===== src/rtl/sad_search_sequencer.sv =====
// rtl/sad_search_sequencer.sv - raster-order window issue and running-minimum SAD collector.
// Optional feature: define SAD_EARLY_EXIT_EN to stop issuing on the first zero SAD.
module sad_search_sequencer #(
  parameter int COORD_W      = 8,
  parameter int SAD_W        = 32,
  parameter int MAX_INFLIGHT = 4
) (
  input  logic               Clk,
  input  logic               Reset,
  input  logic               start,
  input  logic [COORD_W-1:0] frame_rows,
  input  logic [COORD_W-1:0] frame_cols,
  input  logic [COORD_W-1:0] win_rows,
  input  logic [COORD_W-1:0] win_cols,
  input  logic               issue_stall,
  output logic               issue_valid,
  output logic [COORD_W-1:0] issue_x,
  output logic [COORD_W-1:0] issue_y,
  input  logic               res_valid,
  input  logic [SAD_W-1:0]   res_sad,
  input  logic [COORD_W-1:0] res_x,
  input  logic [COORD_W-1:0] res_y,
  output logic               busy,
  output logic               done,
  output logic               err,
  output logic [SAD_W-1:0]   best_sad,
  output logic [COORD_W-1:0] outx,
  output logic [COORD_W-1:0] outy
);

  localparam int CNT_W = $clog2(MAX_INFLIGHT + 1);

  typedef enum logic [1:0] {IDLE, ISSUE, DRAIN, DONE} state_t;

  state_t             state, state_nxt;
  logic [CNT_W-1:0]   inflight, inflight_nxt;
  logic [COORD_W-1:0] x_max, y_max;
  logic               bad_dims, res_take, better, zero_hit, last_pos;

  always_comb begin
    bad_dims = (win_rows > frame_rows) || (win_cols > frame_cols) ||
               (win_rows == '0) || (win_cols == '0);
    // results with nothing outstanding (e.g. after a reset) are stale
    res_take = res_valid && (inflight != '0) && ((state == ISSUE) || (state == DRAIN));
    better   = res_take && (res_sad < best_sad);
`ifdef SAD_EARLY_EXIT_EN
    zero_hit = res_take && (res_sad == '0);
`else
    zero_hit = 1'b0;
`endif
    issue_valid = (state == ISSUE) && !issue_stall &&
                  (inflight < CNT_W'(MAX_INFLIGHT)) && !zero_hit;
    last_pos = (issue_x == x_max) && (issue_y == y_max);

    inflight_nxt = inflight;
    if (issue_valid && !res_take)
      inflight_nxt = inflight + CNT_W'(1);
    else if (!issue_valid && res_take)
      inflight_nxt = inflight - CNT_W'(1);

    state_nxt = state;
    case (state)
      IDLE:  if (start) state_nxt = bad_dims ? DONE : ISSUE;
      ISSUE: begin
        if (zero_hit)
          state_nxt = (inflight_nxt == '0) ? DONE : DRAIN;
        else if (issue_valid && last_pos)
          state_nxt = DRAIN;
      end
      DRAIN: if (inflight_nxt == '0) state_nxt = DONE;
      DONE:  state_nxt = IDLE;
      default: state_nxt = IDLE;
    endcase
  end

  always_ff @(posedge Clk) begin
    if (Reset) begin
      state    <= IDLE;
      inflight <= '0;
      busy     <= 1'b0;
      done     <= 1'b0;
      err      <= 1'b0;
      best_sad <= '1;
      outx     <= '0;
      outy     <= '0;
      issue_x  <= '0;
      issue_y  <= '0;
      x_max    <= '0;
      y_max    <= '0;
    end else begin
      state    <= state_nxt;
      inflight <= inflight_nxt;
      // status outputs trail the state by one cycle so busy drops as done rises
      busy     <= (state == ISSUE) || (state == DRAIN);
      done     <= (state == DONE);

      if ((state == IDLE) && start) begin
        best_sad <= '1;
        outx     <= '0;
        outy     <= '0;
        err      <= bad_dims;
        x_max    <= frame_cols - win_cols;
        y_max    <= frame_rows - win_rows;
        issue_x  <= '0;
        issue_y  <= '0;
      end else if (better) begin
        best_sad <= res_sad;
        outx     <= res_x;
        outy     <= res_y;
      end

      if (issue_valid && !last_pos) begin
        if (issue_x == x_max) begin
          issue_x <= '0;
          issue_y <= issue_y + COORD_W'(1);
        end else begin
          issue_x <= issue_x + COORD_W'(1);
        end
      end
    end
  end

endmodule


===== config.mk =====
export PLATFORM = asap7
export DESIGN_NAME = sad_search_sequencer
export DESIGN_NICKNAME = d
export VERILOG_FILES = /design/src/rtl/sad_search_sequencer.sv
export SDC_FILE = /design/constraint.sdc
export NUM_CORES = 1
export LEC_CHECK = 0
export BUFFER_PORTS_ARGS = -buffer_cell BUFx2_ASAP7_75t_R
export CORE_MARGIN = 2
export CORE_UTILIZATION = 56
export CORNER = TC
export DETAILED_ROUTE_END_ITERATION = 8
export GPL_ROUTABILITY_DRIVEN = 0
export HOLD_SLACK_MARGIN = 8.0
export PLACE_DENSITY = 0.83
export SLEW_MARGIN = 20
export SYNTH_ARGS = -nofsm -noshare
export SYNTH_HDL_FRONTEND = slang
export SYNTH_SLANG_ARGS = --single-unit

===== constraint.sdc =====
# times in ps, capacitances in fF
create_clock -name Clk -period 430 [get_ports Clk]
set_input_delay 21.5 -clock Clk [delete_from_list [all_inputs] [get_ports Clk]]
set_output_delay 21.5 -clock Clk [all_outputs]
set_load 3 [all_outputs]

# ---- Yosys cells after proc, flatten, opt, wreduce, memory -nomap -nowiden
# Cells that the tools add are included.
dict set report word_totals {
  ff_bits 88
  latch_bits 0
  ramBits 0
  mem_bits_ro 0
  word_cells 70
  mem_count 0
}
dict set report op_classes {
  add_sub_neg 6
  multipliers 0
  div 0
  n_lt_le_gt_ge 4
  n_eq_ne 8
  shift 0
  muxes 13
  n_bitwise 0
  n_reduce_logical 27
}
# cell count
set ops {}
lappend ops {{two-way mux 8 bit} 6}
lappend ops {{less-than comparator 32 bit} 1}
lappend ops {{adder 8 x 1 -> 8 bit, second input constant} 2}
lappend ops {{== test 8 bit} 2}
lappend ops {{> comparator 8 bit} 2}
lappend ops {{zero test 8 bit} 2}
lappend ops {{subtractor 8 bit} 2}
lappend ops {{logical AND 1 bit} 11}
lappend ops {{two-way mux 2 bit} 4}
lappend ops {{case mux 2 bit (4 select lines)} 1}
lappend ops {{two-way mux 3 bit} 2}
lappend ops {{== test 2 bit, second input constant} 2}
lappend ops {{zero test 1 bit} 4}
lappend ops {{logical OR 1 bit} 4}
lappend ops {{inequality test 2 x 1 -> 1 bit, second input constant} 2}
lappend ops {{adder 3 x 1 -> 3 bit, second input constant} 1}
lappend ops {{zero test 3 bit} 1}
lappend ops {{less-than comparator 3 bit, second input constant} 1}
lappend ops {{AND reduction 3 bit} 1}
lappend ops {{nonzero test 3 bit} 1}
lappend ops {{subtractor 3 x 1 -> 3 bit, second input constant} 1}
lappend ops {{== test 2 x 1 -> 1 bit, second input constant} 1}
lappend ops {{zero test 2 bit} 1}
lappend ops {{inequality test 2 bit, second input constant} 1}
lappend ops {{2 further kinds} 2}

# ---- Logic depth before layout (Yosys ltp)
# Gate-level depths: netlist of run 1.
dict set report logic_depth {
  word_depth 10
  mapped_depth 11
  mapped_depth_nobuf 11
}

# ---- Least setup slack after synthesis of run 1
# No wires, ideal clock.
dict set report synth_timing {
  path_kind {reg-to-reg}
  from {reg issue_x[4]}
  to {reg issue_y[7]}
  arrival_ps 335.9
  t_required_ps 408.5
  slack_ps 72.6
  stages_incl_launch_ff 9
  path_buffers 1
  cell_sequence {DFFHQNx1 -> XOR2x2 -> OR4x1 -> OR2x2 -> OR5x1 -> BUFx3 -> OR5x1 -> OR2x2 -> AOI21x1}
}
dict set report synth_between {
  elab_chain_cells 5
  elab_cells_between_ends 6
}
# item line
set synth_rtl {}
lappend synth_rtl {{from (decl)} 17} ;# output logic [COORD_W-1:0] issue_x,
lappend synth_rtl {{from (signal assigned)} 117} ;# issue_x <= issue_x + COORD_W'(1);
lappend synth_rtl {{== test 8 bit (*)} {53, 113}}
lappend synth_rtl {{logical AND 1 bit} 53} ;# last_pos = (issue_x == x_max) && (issue_y == y_max);
lappend synth_rtl {{zero test 1 bit} 112} ;# if (issue_valid && !last_pos) begin
lappend synth_rtl {{logical AND 1 bit} 112}
lappend synth_rtl {{two-way mux 8 bit (*)} 112}
lappend synth_rtl {{to (signal assigned)} 115} ;# issue_y <= issue_y + COORD_W'(1);
lappend synth_rtl {{to (decl)} 18} ;# output logic [COORD_W-1:0] issue_y,
# Mark *: on every way between the ends. The rest lies on a longest branch, timed or not.
# A chain may end at the register's enable or synchronous reset.

# ---- Worst setup path after layout of run 1
dict set report layout_timing {
  from {reg best_sad[31]}
  to {reg outx[6]}
}
dict set report layout_between {
  elab_chain_cells 2
}
# item line
set layout_rtl {}
lappend layout_rtl {{from (decl)} 26} ;# output logic [SAD_W-1:0] best_sad,
lappend layout_rtl {{from (signal assigned)} 107} ;# best_sad <= res_sad;
lappend layout_rtl {{less-than comparator 32 bit} 45} ;# better = res_take && (res_sad < best_sad);
lappend layout_rtl {{logical AND 1 bit} 45}
lappend layout_rtl {{to (signal assigned)} 108} ;# outx <= res_x;
lappend layout_rtl {{to (decl)} 27} ;# output logic [COORD_W-1:0] outx,
# Every way passes these cells.

==> results.py, run 1 <==
metrics = {
    "timing": {
        "tns_ps": 0,
        "fin_crit_ps": 388.7,
        "slew_headroom_pct": 58.07,
        "timing.fmax_ghz": 2.573,
        "rsz0062_at_grt": "false",
        "finClkSkew_ps": 4.386,
        "setup_viol_count_final": 0,
        "drv_slew": 0,
        "worst_pin_slew_ps": 134.2,
        "fin_crit_sh_pct": 90.39,
        "hold_viol_final": 0,
    },
    "synthesis": {
        "syn_inst": 694,
        "ys.flop_type": "DFFHQNx1",
        "synth_area_leaders": "DFFHQNx1 (30%), XOR2x2 (7.8%), INVx1 (6.9%)",
        "ys_seq_elements": 88,
        "syn-num-nets": 783,
        "synth_most_common_cell": "INVx1",
        "synth_async_sr_flop_share_pct": 0,
        "ys_types": 34,
        "netlist_top_cells_count": "INVx1 (133), DFFHQNx1 (88), AOI21x1 (47), AND3x1 (46), OA211x2 (46)",
        "post-synth-top-area-cell": "DFFHQNx1",
        "ys_warn_count": 1,
        "synth.top_cell.area_share_pct": 30.44,
        "avgSynthCellArea_um2": 0.1215,
        "synth.yosys.seq_area_share_pct": 30.44,
        "synth_area_um2": 84.30,
    },
    "cells_and_area": {
        "fin_nets": 989,
        "drive_gt1_share_pct": 46.85,
        "final_core_util_pct": 71.86,
        "area_growth_pct": 23.59,
        "antenna_cells": 0,
        "nFillCells": 722,
    },
    "worst_setup_path": {
        "slowest_delay_ps": 70,
        "cpMostUsedCell": "AND5x1",
        "worstPathCellList": "XOR2x2, AND5x1, AND5x1, AND4x1, OAI21x1, BUFx3, AO21x1, OA211x2",
        "required_ps": 494,
        "critPathLaunchType": "flip-flop",
        "crit_path_start": "best_sad[31]",
        "timing.rr.start": "best_sad[31]",
        "worstSetupEndpointType": "flip-flop",
        "slowest_stage": "DFFHQNx1",
        "reg2reg_depth": 8,
        "path_max_fanout": 48,
        "arrival_ps": 452,
        "critical_path_class": "reg -> reg",
    },
    "drt": {
        "drtIter0Drc": 208,
        "wl_m4_um": 202,
        "wl_per_cell_um": 2.049,
        "drt-m2-wl_um": 716,
        "viasPerCell": 7.003,
        "dr.pass1.iters": 4,
        "antenna_left": 0,
        "num_vias": 6954,
        "drc": 0,
        "wl_m3_mm": 1.016,
        "finalWirelength_mm": 2.035,
    },
    "power": {
        "p_leak_nw": 97.09,
        "power_density_nw_per_um2": 6267,
        "ir_drop_uv": 2237,
    },
    "die": {
        "die_height_um": 16.27,
        "ioPinCount": 153,
        "row_count": 44,
        "dieWidth_um": 16.27,
        "start_util_pct": 58.15,
        "coreArea_um2": 145.0,
        "die-area_um2": 264.7,
    },
    "cts": {
        "cts_sinks": 88,
        "root_buffer": "BUFx4",
        "cts_tree": "done",
        "tritoncts.num_buffers": 9,
        "cts_buffer_depth": 2,
        "clk_pin_slew_ps": 30,
        "clk_latency_ps": 67,
        "ctsHtreeMaxLevel": 3,
        "cts_resized": 0,
    },
    "grt": {
        "grt_pass1_vias": 6590,
        "grt-ovfl-total": 0,
        "grt_max_degree": 49,
        "grt_pass1_wl_mm": 3.186,
        "track_usage_pct": 9.126,
    },
    "place": {
        "port_buffers": 152,
        "dp_hpwl_mm": 1.532,
    },
    "job": {
        "max-cap-violations": 0,
    },
    "run_status": {
        "outcome": "finished, final reports clean",
    },
    "hold_path": {
        "hold_start": "Reset",
        "hold_path_depth": 3,
        "hold_class": "in -> reg",
    },
}
[state kept, by name (all words and copies together) (netlist names), 2 cells and up]
signal	cells
y_max	8
outy	8
outx	8
issue_x	8
x_max	8
issue_y	8
best_sad	32
inflight	3
state	2
[metal layers]
layer	share of wire, %	vias up	global-route usage [%]
M7	0	-	0
M6	0	0	0
M4	9.9	101	3.043
M5	4.9	0	3.018
M3	50	451	19.23
M1	-	2756	-
M2	35	3646	18.78
[power breakdown]
part,internal (W),total [W],leakage [nW],switching [W]
registers,0.000258,0.000268,19.2,0.0000104
clock network,0.000122,0.000217,3.99,0.0000954
logic,0.0000881,0.000167,73.9,0.0000791
total,0.000468,0.000653,97.1,0.000185
[stage by stage]
stage | hold slack [ps] | total power [W] | setup slack, ps | area [µm²] | instances
6_report | 10.14 | 0.0006529 | 41.31 | 104.2 | 993
5_1_grt | 8.346 | 0.0006685 | 33.50 | 104.2 | 993
4_1_cts | 8.139 | 0.0006522 | 46.09 | 104.1 | 992
3_5_place_dp | 57.44 | 0.0004337 | 50.61 | 95.86 | 904
3_3_place_gp | 57.35 | 0.0004313 | 58.64 | 95.86 | 904
2_1_floorplan | 40.90 | 0.0004013 | 72.58 | 84.30 | 694
[layout by cell type, fill, tap and decap left out, types with 12 or more instances in the layout]
master | Yosys | routed
BUFx2 | 29 | 225
INVx1 | 133 | 133
DFFHQNx1 | 88 | 88
AOI21x1 | 47 | 47
OA211x2 | 46 | 46
AND3x1 | 46 | 46
XOR2x2 | 41 | 41
AND4x1 | 39 | 39
AO21x1 | 34 | 34
NAND2x1 | 26 | 26
XNOR2x2 | 25 | 25
AND2x2 | 20 | 20
MAJx2 | 14 | 14
OR3x1 | 13 | 13
OA21x2 | 12 | 12
[worst max-delay path: cells and delay by family (launching register included)]
family / cells / cell delay [ps]
simple gates: 3 / 119
flops: 1 / 70
xor+xnor: 1 / 43
compound gates: 3 / 88
buf+inv: 1 / 55
[logic make-up after synthesis]
| group | Yosys count | synth area share [%] |
|---|---|---|
| and+or+nand+nor | 178 | 19.58 |
| AOI/OAI and AO/OA | 173 | 23.87 |
| buffers and inverters | 171 | 10.41 |
| DFF | 88 | 30.44 |
| xor gates and xnor gates | 66 | 12.56 |
| adders and majority gates | 18 | 3.148 |
[layout make-up]
type                       count  area, µm²  area share, %
inverter                     133      5.817          5.584
clock inverter                 3     0.5686         0.5458
sequential                    88      25.66          24.63
timing repair buffer         233      17.28          16.58
clock buffer                  13      2.435          2.337
multi-input combinational    435      49.86          47.86
tap                           88      2.566          2.463
[worst paths after layout]
kind / endpoint / slack [ps]
worst max-delay path: outx[6] / 41
worst min register to register: err / 69
worst max register to register: outx[6] / 41
worst min-delay path: issue_x[1] / 10
[what timing repair did]
item,in CTS,in global routing
setup buffers,0,0
hold buffers,72,1
endpoints found under the hold margin,64,1
Power figures use the tool's default switching activity.
==> run 2: changes to the inputs <==
Settings changed: SKIP_CTS_REPAIR_TIMING from default to 1.
Clock period 430 ps to 399 ps, I/O delays scaled along.
==> run 2 against run 1 <==
Routed wire length grew 1.4%; hold slack got worse by 1.1 ps; global-route usage shrank 0.26 points; register-to-register slack got worse by 35 ps; via count is 0.45% higher; final cell count up 0.70%; clock skew up 0.92 ps; design area shrank 0.48%; clock power decreased by 29%; setup slack worse by 35 ps; critical path type unchanged; critical endpoint is now outx[2].
==> results.py, run 2 (same netlist as run 1, synthesis figures left out) <==
metrics = {
    "run_status": {
        "outcome": "finished, final reports clean",
    },
    "worst_setup_path": {
        "cpMostUsedCell": "AND5x1",
        "path_buf_inv": 2,
        "critical_path_class": "reg -> reg",
        "reg2reg_depth": 9,
        "arrival_ps": 449,
        "r2r_slack_ps": 7,
        "reg2reg_to": "outx[2]",
        "worstSetupEndpointType": "flip-flop",
        "critPathLaunchType": "flip-flop",
        "path_delay_family": "simple AND/OR/NAND/NOR gates",
        "worstPathCellList": "XOR2x2, AND5x1, AND5x1, AND4x1, OAI21x1, NAND2x1, BUFx10, OA211x2, BUFx2",
        "path_max_fanout": 48,
        "slowest_delay_ps": 68,
        "slowest_stage": "DFFHQNx1",
        "timing.rr.start": "best_sad[30]",
        "required_ps": 456,
    },
    "timing": {
        "tns_ps": 0,
        "fin_crit_sh_pct": 98.33,
        "finClkSkew_ps": 5.306,
        "drv_slew": 0,
        "timing.fmax_ghz": 2.549,
        "hold_viol_final": 0,
        "fin_ws_ps": 6.653,
        "setup_viol_count_final": 0,
        "slew_headroom_pct": 66.37,
        "rsz0062_at_grt": "false",
        "worst_pin_slew_ps": 107.6,
        "fin_crit_ps": 392.3,
    },
    "cts": {
        "cts_tree": "done",
        "cts_sinks": 88,
        "clk_pin_slew_ps": 30,
        "cts_buffer_depth": 2,
        "clk_latency_ps": 68,
        "ctsHtreeMaxLevel": 3,
        "tritoncts.num_buffers": 9,
        "root_buffer": "BUFx4",
    },
    "cells_and_area": {
        "regMostFlops": "best_sad",
        "nFillCells": 753,
        "stdcell_count": 1000,
        "most-common-layout-cells": "BUFx2 (230), INVx1 (133), DFFHQNx1 (88), AOI21x1 (47)",
        "design_area_um2": 103.7,
        "multi_input_area_um2": 49.86,
        "area_growth_pct": 23.00,
        "final_common_cell": "BUFx2",
        "largest_reg_flops": 32,
        "fin_nets": 996,
        "antenna_cells": 0,
        "seq_area_um2": 25.66,
        "final_core_util_pct": 71.52,
        "drive_gt1_share_pct": 47.26,
    },
    "grt": {
        "grt-ovfl-total": 0,
        "grt_pass1_wl_mm": 3.109,
        "grt_max_degree": 49,
        "track_usage_pct": 8.868,
        "grt_pass1_vias": 6459,
    },
    "die": {
        "start_util_pct": 58.15,
        "dieWidth_um": 16.27,
        "coreArea_um2": 145.0,
        "ioPinCount": 153,
        "row_count": 44,
        "die-area_um2": 264.7,
        "die_height_um": 16.27,
    },
    "drt": {
        "dr.pass1.iters": 4,
        "drc": 0,
        "antenna_left": 0,
        "finalWirelength_mm": 2.064,
        "wl_per_cell_um": 2.064,
        "viasPerCell": 6.985,
        "num_vias": 6985,
        "drtIter0Drc": 198,
    },
    "power": {
        "p_leak_nw": 96.40,
        "power_density_nw_per_um2": 6029,
        "ir_drop_uv": 2226,
    },
    "place": {
        "place_inst": 906,
        "dp_hpwl_mm": 1.529,
        "port_buffers": 152,
        "dp_slack_ps": 30.23,
        "dpl-instance-area_um2": 96.21,
    },
    "hold_path": {
        "hold_class": "in -> reg",
        "hold_path_depth": 3,
        "hold_start": "Reset",
        "whs_endpoint": "issue_x[2]",
    },
    "job": {
        "max-cap-violations": 0,
    },
}
run 2: layer usage:
layer | up-vias | track usage [%] | wire (µm)
M2 | 3677 | 17.58 | 704
M1 | 2770 | - | -
M7 | - | 0 | 0
M6 | 0 | 0 | 0
M3 | 444 | 18.76 | 1046
M5 | 0 | 3.722 | 113
M4 | 94 | 2.850 | 200
run 2: area by class of cell:
cell class	instances	share of cell area [%]
clock buffer	9	0.8858
clock inverter	7	0.8436
inverter	133	5.610
multi-input combinational	435	48.09
sequential	88	24.75
tap	88	2.475
timing repair buffer	240	17.35
run 2: tightest hold or removal path, cell delays in order:
cell and delay (ps):
BUFx2 13, BUFx2 41, AOI21x1 15
run 2: per-stage QoR:
stage          power (W)  hold slack [ps]
2_1_floorplan  0.0004325            39.35
3_3_place_gp   0.0004656            55.70
3_5_place_dp   0.0004680            55.91
4_1_cts        0.0006125           -22.14
5_1_grt        0.0006428            8.206
6_report       0.0006252            9.025
run 2: worst max-delay path by stage:
stage                       from          to  slack (ps)  cells after the start
global route        best_sad[30]     outx[2]           4                      9
finish              best_sad[30]     outx[2]           7                      9
global placement      issue_x[0]  issue_y[7]          38                      7
floorplan             issue_x[4]  issue_y[7]          42                      8
CTS                   issue_x[0]  issue_y[7]          27                      7
detailed placement  best_sad[30]     outx[6]          30                      8
run 2: where the power goes:
part           internal (W)  switching (W)
clock network     0.0000512       0.000103
registers          0.000278      0.0000112
logic             0.0000962      0.0000859
total              0.000425       0.000200
